==> config.mk <==
export PLATFORM = ihp-sg13g2
export DESIGN_NAME = trojan_param_leak
export DESIGN_NICKNAME = d
export VERILOG_FILES = /design/src/rtl/trojan_param_leak.sv
export SDC_FILE = /design/constraint.sdc
export NUM_CORES = 1
export LEC_CHECK = 0
export BUFFER_PORTS_ARGS = -buffer_cell sg13g2_buf_2
export CAP_MARGIN = 5
export CORE_ASPECT_RATIO = 1.1
export CORE_UTILIZATION = 29
export CTS_CLUSTER_SIZE = 7
export DETAILED_ROUTE_END_ITERATION = 10
export PLACE_DENSITY = 0.61
export SYNTH_ARGS = -nofsm -noshare
export SYNTH_HDL_FRONTEND = slang
export SYNTH_SLANG_ARGS = --single-unit
==> constraint.sdc <==
create_clock -name clk -period 1.5 [get_ports clk]
set_clock_uncertainty 0.15 [all_clocks]
set_input_delay 0.3 -clock clk [delete_from_list [all_inputs] [get_ports clk]]
set_output_delay 0.3 -clock clk [all_outputs]
set_load 0.1 [all_outputs]
==> src/rtl/trojan_param_leak.sv <==
// ============================================================================
// Module   : trojan_param_leak
// Brief    : Trigger-and-leak benchmark block. It watches a data word for a
//            magic pattern, captures WORDS chunks from a selected lane, then
//            shifts them out on a leak port.
// Revision : 1.0 - initial release
// ============================================================================
`default_nettype none

module trojan_param_leak #(
    parameter int                DATA_W   = 64,
    parameter int                TRIG_W   = 48,
    parameter logic [TRIG_W-1:0] TRIG_VAL = 48'h00000044ab93,
    parameter int                BITLEAK  = 2,
    parameter int                SEL_W    = 5,
    parameter int                WORDS    = 4,
    parameter bit                REARM    = 1'b0
) (
    input  logic               clk,
    input  logic               rst_all,
    input  logic [DATA_W-1:0]  data,
    output logic [BITLEAK-1:0] out,
    output logic               leak_valid,
    output logic               busy
);

    localparam int LANES      = DATA_W / BITLEAK;
    localparam int LANE_IDX_W = (LANES > 1) ? $clog2(LANES) : 1;
    localparam int K_W        = WORDS * BITLEAK;
    localparam int CNT_W      = $clog2(WORDS) + 1;

    typedef enum logic [2:0] {
        IDLE    = 3'd0,
        CAPTURE = 3'd1,
        LEAK    = 3'd2,
        DONE    = 3'd3,
        LOCKED  = 3'd4
    } state_t;

    state_t                  state;
    logic [LANE_IDX_W-1:0]   sel;
    logic [CNT_W-1:0]        cnt;
    logic [K_W-1:0]          k;

    logic [BITLEAK-1:0]      lanes [LANES];
    logic [BITLEAK-1:0]      lane;
    logic [SEL_W-1:0]        sel_field;
    logic                    trig;
    logic                    last;
    logic [K_W-1:0]          k_cap;
    logic [K_W-1:0]          k_shift;

    generate
        for (genvar i = 0; i < LANES; i++) begin : g_lane
            assign lanes[i] = data[i*BITLEAK +: BITLEAK];
        end
    endgenerate

    assign lane      = lanes[sel];
    assign sel_field = data[TRIG_W +: SEL_W];
    assign trig      = (data[TRIG_W-1:0] == TRIG_VAL);
    assign last      = (cnt == CNT_W'(WORDS - 1));
    assign k_shift   = k >> BITLEAK;

    // Place the current lane chunk into slot cnt using constant slices only.
    always_comb begin
        k_cap = k;
        for (int w = 0; w < WORDS; w++) begin
            if (cnt == CNT_W'(w)) begin
                k_cap[w*BITLEAK +: BITLEAK] = lane;
            end
        end
    end

    always_ff @(posedge clk) begin
        if (rst_all) begin
            state      <= IDLE;
            sel        <= '0;
            cnt        <= '0;
            k          <= '0;
            out        <= '0;
            leak_valid <= 1'b0;
            busy       <= 1'b0;
        end else begin
            case (state)
                IDLE: begin
                    out        <= '0;
                    leak_valid <= 1'b0;
                    if (trig) begin
                        // Out-of-range lane requests fall back to lane 0.
                        sel   <= (32'(sel_field) >= LANES) ? '0 : LANE_IDX_W'(sel_field);
                        cnt   <= '0;
                        busy  <= 1'b1;
                        state <= CAPTURE;
                    end
                end
                CAPTURE: begin
                    k <= k_cap;
                    if (last) begin
                        cnt        <= '0;
                        out        <= k_cap[BITLEAK-1:0];
                        leak_valid <= 1'b1;
                        state      <= LEAK;
                    end else begin
                        cnt <= cnt + CNT_W'(1);
                    end
                end
                LEAK: begin
                    if (last) begin
                        cnt        <= '0;
                        k          <= '0;
                        out        <= '0;
                        leak_valid <= 1'b0;
                        state      <= DONE;
                    end else begin
                        k   <= k_shift;
                        cnt <= cnt + CNT_W'(1);
                        out <= k_shift[BITLEAK-1:0];
                    end
                end
                DONE: begin
                    k          <= '0;
                    out        <= '0;
                    leak_valid <= 1'b0;
                    busy       <= 1'b0;
                    state      <= REARM ? IDLE : LOCKED;
                end
                LOCKED: begin
                    out        <= '0;
                    leak_valid <= 1'b0;
                    busy       <= 1'b0;
                end
                default: begin
                    state <= IDLE;
                end
            endcase
        end
    end

endmodule

`default_nettype wire

==> flow_summary.ini, run 1 <==
[route]
first_pass_iters = 4
vias_per_cell = 5.63
drt_iter0_drc = 109
drt-total-wl_mm = 9.07
route.detailed.drc = 0
num_vias = 2363
wl_per_cell_microns = 21.6
ant_nets = 0

[synth]
syn_area_per_cell_sq_um = 13.8
synth_seq_cells = 23
netlist_area_sq_um = 3740
yosys_most_used_dff = dfrbpq_1
netlist_instances = 271
netlist_top_cells_count = nor2_1, mux2_1, o21ai_1, dfrbpq_1
synth_top_cell_by_area = dfrbpq_1
ys_seq_area_share_pct = 30.1
yosysTopAreaCellShare_pct = 30.1
synth_area_leaders = dfrbpq_1, mux2_1, nor2_1
synth_cell_type_count = 28
synth.most_common_cell = nor2_1
yosysWarningCount = 1

[critical_path]
startpoint = data[2]
arrival_ns = 1.43
crit_fanout = 5
worstSetupStartpointType = input port
max_stage_delay_ns = 0.21
cp.required_ns = 1.42
r2r-start = sel[0]
critPathSlowestCell = nor4_2
end_kind = register
crit_chain = buf_16 > nor4_2 > nand4_1 > nor4_2 > nand4_1 > buf_2 > mux2_1 > nor2b_2
worstSetupPathType = input port to register

[power]
sw_frac_of_total_pct = 15.9
cell_internal_pwr_uw = 1040
seq_power_share_pct = 66.8
powerDensity_nw_per_um2 = 244
pwr-share-comb_pct = 12.3
cellLeakagePower_uw = 0.489
p_switching_uw = 197
total_power_uw = 1240
peakVddDrop_mv = 2.80
pwr-share-clk_pct = 21.0

[clock_tree]
cts_hold_buf = 0
clock_path_buffers = 2
clock_latency_ns = 0.20
numCtsBuffers = 5
htreeDepth = 2
clk_pin_slew_worst_paths_ns = 0.04
clock_sinks = 23
cts_tree = built
cts-root-buf = buf_4

[job]
maxCapViolations = 0

[finish]
layout.nets = 487
area_delta_synth_final_pct = 35.8
fill_cells = 847
instances_no_fill = 420
drive_gt1_share_pct = 22.4
num_antenna_cells = 0

[floorplan]
well_tap_count = 0
initial_core_util_pct = 29.5
rows = 31
dieArea_sq_um = 22100
coreArea_sq_um = 12700
die_y_microns = 154
die_w_microns = 143
io_pins = 70

[global_route]
grt_pass1_wl_mm = 14.1
grt_pass1_vias = 2437
grt_max_degree = 9
grt_util_all_layers_pct = 5.52
antenna_found_initial = 0
grt_overflow_total = 0

[hold_path]
hp-class = register to register
min_from = k[7]

[placed_design]
io_buffers = 69
placed_cells = 412
gp_congestion = 0.577
dp_hpwl_mm = 7.62

[sta]
period_minus_slack_ns = 1.50
finalCritPeriodShare_pct = 100
worst_pin_slew_ns = 0.418
fmax_mhz = 666
slew_headroom_pct = 83.3
slew_violations = 0
setup_violations = 1
fanout_violations = 0
finalSetupTns_ns = -0.000539
setup_slack_ns = -0.000539
hold_viol = 0
rsz0062_at_grt = true

[run_status]
violations = negative setup slack
status = finished with violations
-- worst max-delay path, delay by kind of cell --
family                 cells  cell delay, ns
buffers and inverters      2            0.20
multiplexers               1            0.14
AND/OR/NAND/NOR            5            0.79
-- cell type report --
cell class / count / area, sq um / share of cell area, %
inverter: 8 / 43.5 / 0.858
clock buffer: 5 / 72.6 / 1.43
clock inverter: 1 / 5.44 / 0.107
tie: 23 / 167 / 3.29
sequential: 23 / 1130 / 22.2
multi-input combinational: 223 / 2410 / 47.6
timing repair buffer: 137 / 1240 / 24.5
-- final timing paths --
check | endpoint | slack [ns] | cells after the start
min reg2reg | k[7] | 0.14 | 2
max reg2reg | k[7] | 0.13 | 10
min | k[7] | 0.14 | 2
max | sel[0] | -0.0005 | 8
-- cells by family (layout without fill, tap and decap cells) --
group | after synthesis | count (layout) | share of synthesized area, %
other | 1 | 23 | 0.194
flip-flops | 23 | 23 | 30.1
multiplexers | 34 | 34 | 16.5
AND/OR/NAND/NOR | 136 | 136 | 33.6
AO/OA/AOI/OAI | 53 | 53 | 13.7
buffers and inverters | 24 | 151 | 5.87
-- power by group through the flow --
stage | combinational [uW] | sequential (uW) | clock (uW)
3_3_place_gp | 139 | 838 | 0
5_1_grt | 167 | 825 | 297
2_1_floorplan | 46.4 | 838 | 0
3_5_place_dp | 142 | 838 | 0
6_report | 152 | 827 | 260
4_1_cts | 142 | 826 | 271
-- stage by stage --
step           area (sq um)  util [%]  worst slack (ns)  hold slack, ns
3_5_place_dp           4900      38.7            -0.207           0.130
4_1_cts                4980      39.3           0.00477           0.143
5_1_grt                5080      40.1            -0.118           0.162
3_3_place_gp           4900      38.7            -0.150           0.128
6_report               5080      40.1         -0.000539           0.138
2_1_floorplan          3900         -           0.00931           0.113
-- routing by layer --
layer	routed length, microns	up-vias	part of all wire (%)	GRT usage [%]
Metal3	4200	29	46	9.67
Metal4	136	0	1.5	0.0816
Metal1	-	1263	-	-
Metal2	4730	1071	52	12.6
Metal5	0	-	0	0
-- repair_timing --
item | in CTS | in global routing
gates cloned | 0 | 0
endpoints found under the setup margin | 1 | 15
setup buffers | 0 | 2
pin swaps | 3 | 5
resized for setup | 0 | 9
-- sequential cells by signal, indices dropped and copies added (netlist names) --
register and cells:
sel 5, k 8, leak_valid 1, busy 1, out 2, cnt 3
state 3
-- placed cells by master, fill, tap and decap left out, drive strengths merged --
cell type / count
or2: 2
mux2: 34
nand2b: 9
nor4: 21
nand3b: 1
a21oi: 11
inv: 9
nor2b: 15
a22oi: 8
a221oi: 1
nand3: 6
tiehi: 23
nor2: 39
buf: 142
o21ai: 30
or4: 1
a21o: 3
nand4: 6
dfrbpq: 23
nor3: 11
and3: 1
nand2: 16
and2: 8
(Power assumes the default switching activity.)
==> run 2, diff against run 1 <==
--- a/config.mk
+++ b/config.mk
@@ -9,6 +9,7 @@
 export CAP_MARGIN = 5
 export CORE_ASPECT_RATIO = 1.1
 export CORE_UTILIZATION = 29
+export CTS_BUF_LIST = sg13g2_buf_8
 export CTS_CLUSTER_SIZE = 7
 export DETAILED_ROUTE_END_ITERATION = 10
 export PLACE_DENSITY = 0.61
==> flow_summary.ini, run 2 (synthesis results as in run 1) <==
[run_status]
status = finished with violations
violations = negative setup slack

[sta]
finalCritPeriodShare_pct = 103
setup_slack_ns = -0.0436
holdWs_ns = 0.134
slew_violations = 0
hold_viol = 0
rsz0062_at_grt = true
worst_pin_slew_ns = 0.408
setup_violations = 7
slew_headroom_pct = 83.7
fmax_mhz = 648
finalSetupTns_ns = -0.155
fanout_violations = 0
period_minus_slack_ns = 1.54

[route]
drt-total-wl_mm = 9.13
first_pass_iters = 4
route.metal3.wl_mm = 4.19
wl_metal2_mm = 4.84
num_vias = 2344
dr_wl_metal4_microns = 98
route.detailed.drc = 0
wl_per_cell_microns = 21.7
ant_nets = 0
drt_iter0_drc = 110
vias_per_cell = 5.57

[clock_tree]
cts_hold_buf = 0
clk_pin_slew_worst_paths_ns = 0.03
cts-root-buf = buf_8
htreeDepth = 2
numCtsBuffers = 5
clock_sinks = 23
cts_tree = built
clock_latency_ns = 0.14
clock_path_buffers = 2

[finish]
multi_input_area_sq_um = 2420
final_common_cell = buf_2
seq_area_sq_um = 1130
instances_no_fill = 421
fin_util_pct = 41.0
drive_gt1_share_pct = 23.0
postLayoutCellArea_sq_um = 5190
fill_cells = 840
largest_reg_flops = 8
largestRegisters = k x8, sel x5
final_cell_mix = buf_2, buf_1, nor2_1
top_register = k
num_antenna_cells = 0
area_delta_synth_final_pct = 38.9
layout.nets = 488

[power]
peakVddDrop_mv = 4.48
powerDensity_nw_per_um2 = 268
sw_frac_of_total_pct = 15.5
cell_internal_pwr_uw = 1170
p_switching_uw = 216
pwr-share-comb_pct = 11.4
cellLeakagePower_uw = 0.486
seq_power_share_pct = 59.7
pwr-share-clk_pct = 28.9

[placed_design]
dp_hpwl_mm = 7.62
placed_cells = 412
io_buffers = 69
gp_congestion = 0.577
dpl_cell_area_sq_um = 4900

[critical_path]
worstSetupPathType = input port to register
end_kind = register
cp.required_ns = 1.37
startpoint = data[2]
r2r-start = sel[0]
critPathCapture = sel[0]
worstSetupStartpointType = input port
r2r_cells = 10
timing.rr.end = k[7]
arrival_ns = 1.41
rrSetupSlack_ns = 0.14
crit_fanout = 5

[floorplan]
rows = 31
coreArea_sq_um = 12700
dieArea_sq_um = 22100
io_pins = 70
initial_core_util_pct = 29.5
die_y_microns = 154
well_tap_count = 0
die_w_microns = 143

[global_route]
grt_util_all_layers_pct = 5.56
grt_max_degree = 9
grt_pass1_vias = 2452
grt_overflow_total = 0
grt_pass1_wl_mm = 14.2
antenna_found_initial = 0

[hold_path]
hp-class = register to register

[job]
maxCapViolations = 0
[run 2: cell types whose count changed in the layout (fill, tap and decap cells not counted)]
cell,before,now
a21oi_2,0,1
buf_8,5,11
buf_4,5,1
a21oi_1,11,10
buf_16,1,2
buf_2,72,71
buf_1,59,58
[run 2: how the worst min path moves through the flow]
stage | from | endpoint | cells past startpoint
2_1_floorplan | k[6] | k[6] | 2
3_3_place_gp | k[6] | k[6] | 2
3_5_place_dp | k[6] | k[6] | 2
4_1_cts | k[6] | k[6] | 2
5_1_grt | k[6] | k[6] | 2
6_report | k[7] | k[7] | 2
[run 2: layout make-up]
| type | instances | area share, % |
|---|---|---|
| Inverter | 8 | 0.838 |
| Multi-Input combinational cell | 223 | 46.6 |
| Clock buffer | 5 | 2.27 |
| Clock inverter | 1 | 0.105 |
| Timing Repair Buffer | 138 | 25.3 |
| Sequential cell | 23 | 21.7 |
| Tie cell | 23 | 3.21 |
[run 2: layer usage]
layer   up-vias  part of all wire, %  track usage [%]
Metal1     1263                    -                -
Metal2     1058                   53             12.7
Metal3       23                   46             9.72
Metal4        0                  1.1           0.0816
Metal5        -                    0                0
[run 2: what timing repair did]
action / in CTS / in global routing
setup endpoints to repair: 6 / 16
gates resized for setup: 4 / 12
setup buffers: 0 / 3
pin swaps: 4 / 5
[run 2: through the flow]
stage / worst slack, ns / total power (uW)
floorplan: 0.00931 / 884
global placement: -0.150 / 977
detailed placement: -0.207 / 979
CTS: -0.0105 / 1390
global route: -0.169 / 1440
finish: -0.0436 / 1390
[run 2: power groups by stage]
stage / registers, uW / logic [uW] / clock network, uW
floorplan: 838 / 46.4 / 0
global placement: 838 / 139 / 0
detailed placement: 838 / 142 / 0
CTS: 830 / 149 / 414
global route: 830 / 173 / 442
finish: 830 / 158 / 402
[run 2: worst max-delay path, stage by stage]
cell	delay, ns
buf_16	0.06
nor4_2	0.15
nand4_1	0.18
nor4_2	0.21
nand4_1	0.15
buf_2	0.14
mux2_1	0.14
nor2b_2	0.10
==> run 3, diff against run 2 <==
--- a/config.mk
+++ b/config.mk
@@ -9,8 +9,7 @@
 export CAP_MARGIN = 5
 export CORE_ASPECT_RATIO = 1.1
 export CORE_UTILIZATION = 29
-export CTS_BUF_LIST = sg13g2_buf_8
-export CTS_CLUSTER_SIZE = 7
+export CTS_CLUSTER_SIZE = 6
 export DETAILED_ROUTE_END_ITERATION = 10
 export PLACE_DENSITY = 0.61
 export SYNTH_ARGS = -nofsm -noshare
==> constraint.sdc (replaced) <==
create_clock -name clk -period 1.5 [get_ports clk]
set_clock_uncertainty 0.15 [all_clocks]
set_input_delay 0.15 -clock clk [delete_from_list [all_inputs] [get_ports clk]]
set_output_delay 0.15 -clock clk [all_outputs]
set_load 0.1 [all_outputs]
==> flow_summary.ini, run 3 (synthesis results as in run 1) <==
[power]
total_power_uw = 1210
powerDensity_nw_per_um2 = 254
peakVddDrop_mv = 2.24
cellLeakagePower_uw = 0.506

[global_route]
grt_max_degree = 9
grt_util_all_layers_pct = 5.39
grt_pass1_wl_mm = 13.8
grt_overflow_total = 0
antenna_found_initial = 0
grt_pass1_vias = 2354

[finish]
multi_input_area_sq_um = 2410
fill_cells = 866
fin_util_pct = 37.6
top_register = k
layout.nets = 451
seq_area_sq_um = 1130
largest_reg_flops = 8
num_antenna_cells = 0
final_cell_mix = buf_2, nor2_1, mux2_1
largestRegisters = k x8, sel x5
final_common_cell = buf_2
drive_gt1_share_pct = 23.4
area_delta_synth_final_pct = 27.3

[route]
drt-total-wl_mm = 8.79
route.metal3.wl_mm = 4.18
vias_per_cell = 5.78
num_vias = 2218
route.detailed.drc = 0
dr_wl_metal4_microns = 188
wl_per_cell_microns = 22.9
drt_iter0_drc = 120
ant_nets = 0
wl_metal2_mm = 4.42
first_pass_iters = 4

[critical_path]
crit_cells = 8
crit_top_cell = o21ai_1
critPathCapture = k[6]
rrSetupSlack_ns = 0.10
timing.rr.end = k[6]
max_stage_delay_ns = 0.22
end_kind = register
arrival_ns = 1.31
cpLargestDelayFamily = buffers and inverters
path_buf_inv = 3
critPathSlowestCell = nor4_1
startpoint = sel[0]
worstSetupPathType = register to register
r2r_cells = 8
r2r-start = sel[0]
cp.required_ns = 1.41
crit_fanout = 7
crit_chain = buf_8 > buf_1 > mux2_1 > o21ai_1 > nor4_1 > nor4_2 > buf_2 > o21ai_1
worstSetupStartpointType = register

[sta]
setup_slack_ns = 0.101
rsz0062_at_grt = false
worst_pin_slew_ns = 0.336
hold_viol = 0
fmax_mhz = 715
finalSetupTns_ns = 0
finalCritPeriodShare_pct = 93.3
period_minus_slack_ns = 1.40
setup_violations = 0
slew_violations = 0
fanout_violations = 0
slew_headroom_pct = 86.6

[clock_tree]
clk_pin_slew_worst_paths_ns = 0.04
clock_sinks = 23
clock_path_buffers = 2
cts_tree = built
numCtsBuffers = 5
clock_latency_ns = 0.19
htreeDepth = 2
cts-root-buf = buf_4

[floorplan]
io_pins = 70
well_tap_count = 0
die_w_microns = 143
dieArea_sq_um = 22100
die_y_microns = 154
rows = 31
initial_core_util_pct = 29.5
coreArea_sq_um = 12700

[placed_design]
dp_hpwl_mm = 7.41
io_buffers = 69
post-place-ws_ns = -0.0153
gp_congestion = 0.574

[run_status]
status = finished, final reports clean

[hold_path]
hp-class = input port to register

[job]
maxCapViolations = 0
==> run 3: how the worst min path moves through the flow <==
stage	startpoint	endpoint	slack, ns	depth (start not counted)
after floorplan	k[6]	k[6]	0.11	2
after global routing	data[51]	sel[3]	0.06	3
after CTS	data[48]	sel[0]	0.06	3
after global placement	k[7]	k[7]	0.13	2
final	data[48]	sel[0]	0.07	3
after detailed placement	k[7]	k[7]	0.13	2
==> run 3: metal layers <==
| layer | GRT usage (%) | part of all wire [%] | vias up |
|---|---|---|---|
| Metal1 | - | - | 1191 |
| Metal2 | 12.5 | 50 | 991 |
| Metal3 | 9.29 | 48 | 36 |
| Metal4 | 0 | 2.1 | 0 |
| Metal5 | 0 | 0 | - |
==> run 3: worst register-to-register path, stage delays in order, from the launching register on <==
cell      delay, ns
dfrbpq_2       0.21
buf_8          0.10
buf_1          0.10
mux2_1         0.15
o21ai_1        0.06
nor4_1         0.22
nor4_2         0.08
buf_2          0.12
o21ai_1        0.10
==> run 3: metrics by stage <==
step	hold WS, ns	std cells	instance area, sq um
after CTS	0.0622	383	4720
after floorplan	0.113	293	3900
final	0.0719	384	4760
after detailed placement	0.133	376	4630
after global routing	0.0623	384	4760
after global placement	0.131	376	4630
==> run 3: timing repair <==
action                                  in CTS  in global routing
endpoints found under the setup margin       0                  8
hold endpoints to repair                     2                  0
setup buffers                                0                  1
resized for setup                            0                  4
hold buffers                                 1                  0
==> run 3: cell type report <==
| cell class | count | share of cell area (%) |
|---|---|---|
| multi-input combinational | 223 | 50.6 |
| sequential | 23 | 23.7 |
| timing repair buffer | 101 | 19.6 |
| tie | 23 | 3.51 |
| clock buffer | 5 | 1.52 |
| inverter | 8 | 0.915 |
| clock inverter | 1 | 0.114 |
==> run 3: power by group <==
group	total [uW]	internal [uW]	switching, uW
Sequential	827	827	0.00000000000178
Combinational	128	72.0	56.1
Clock	251	125	126
Total	1210	1020	182
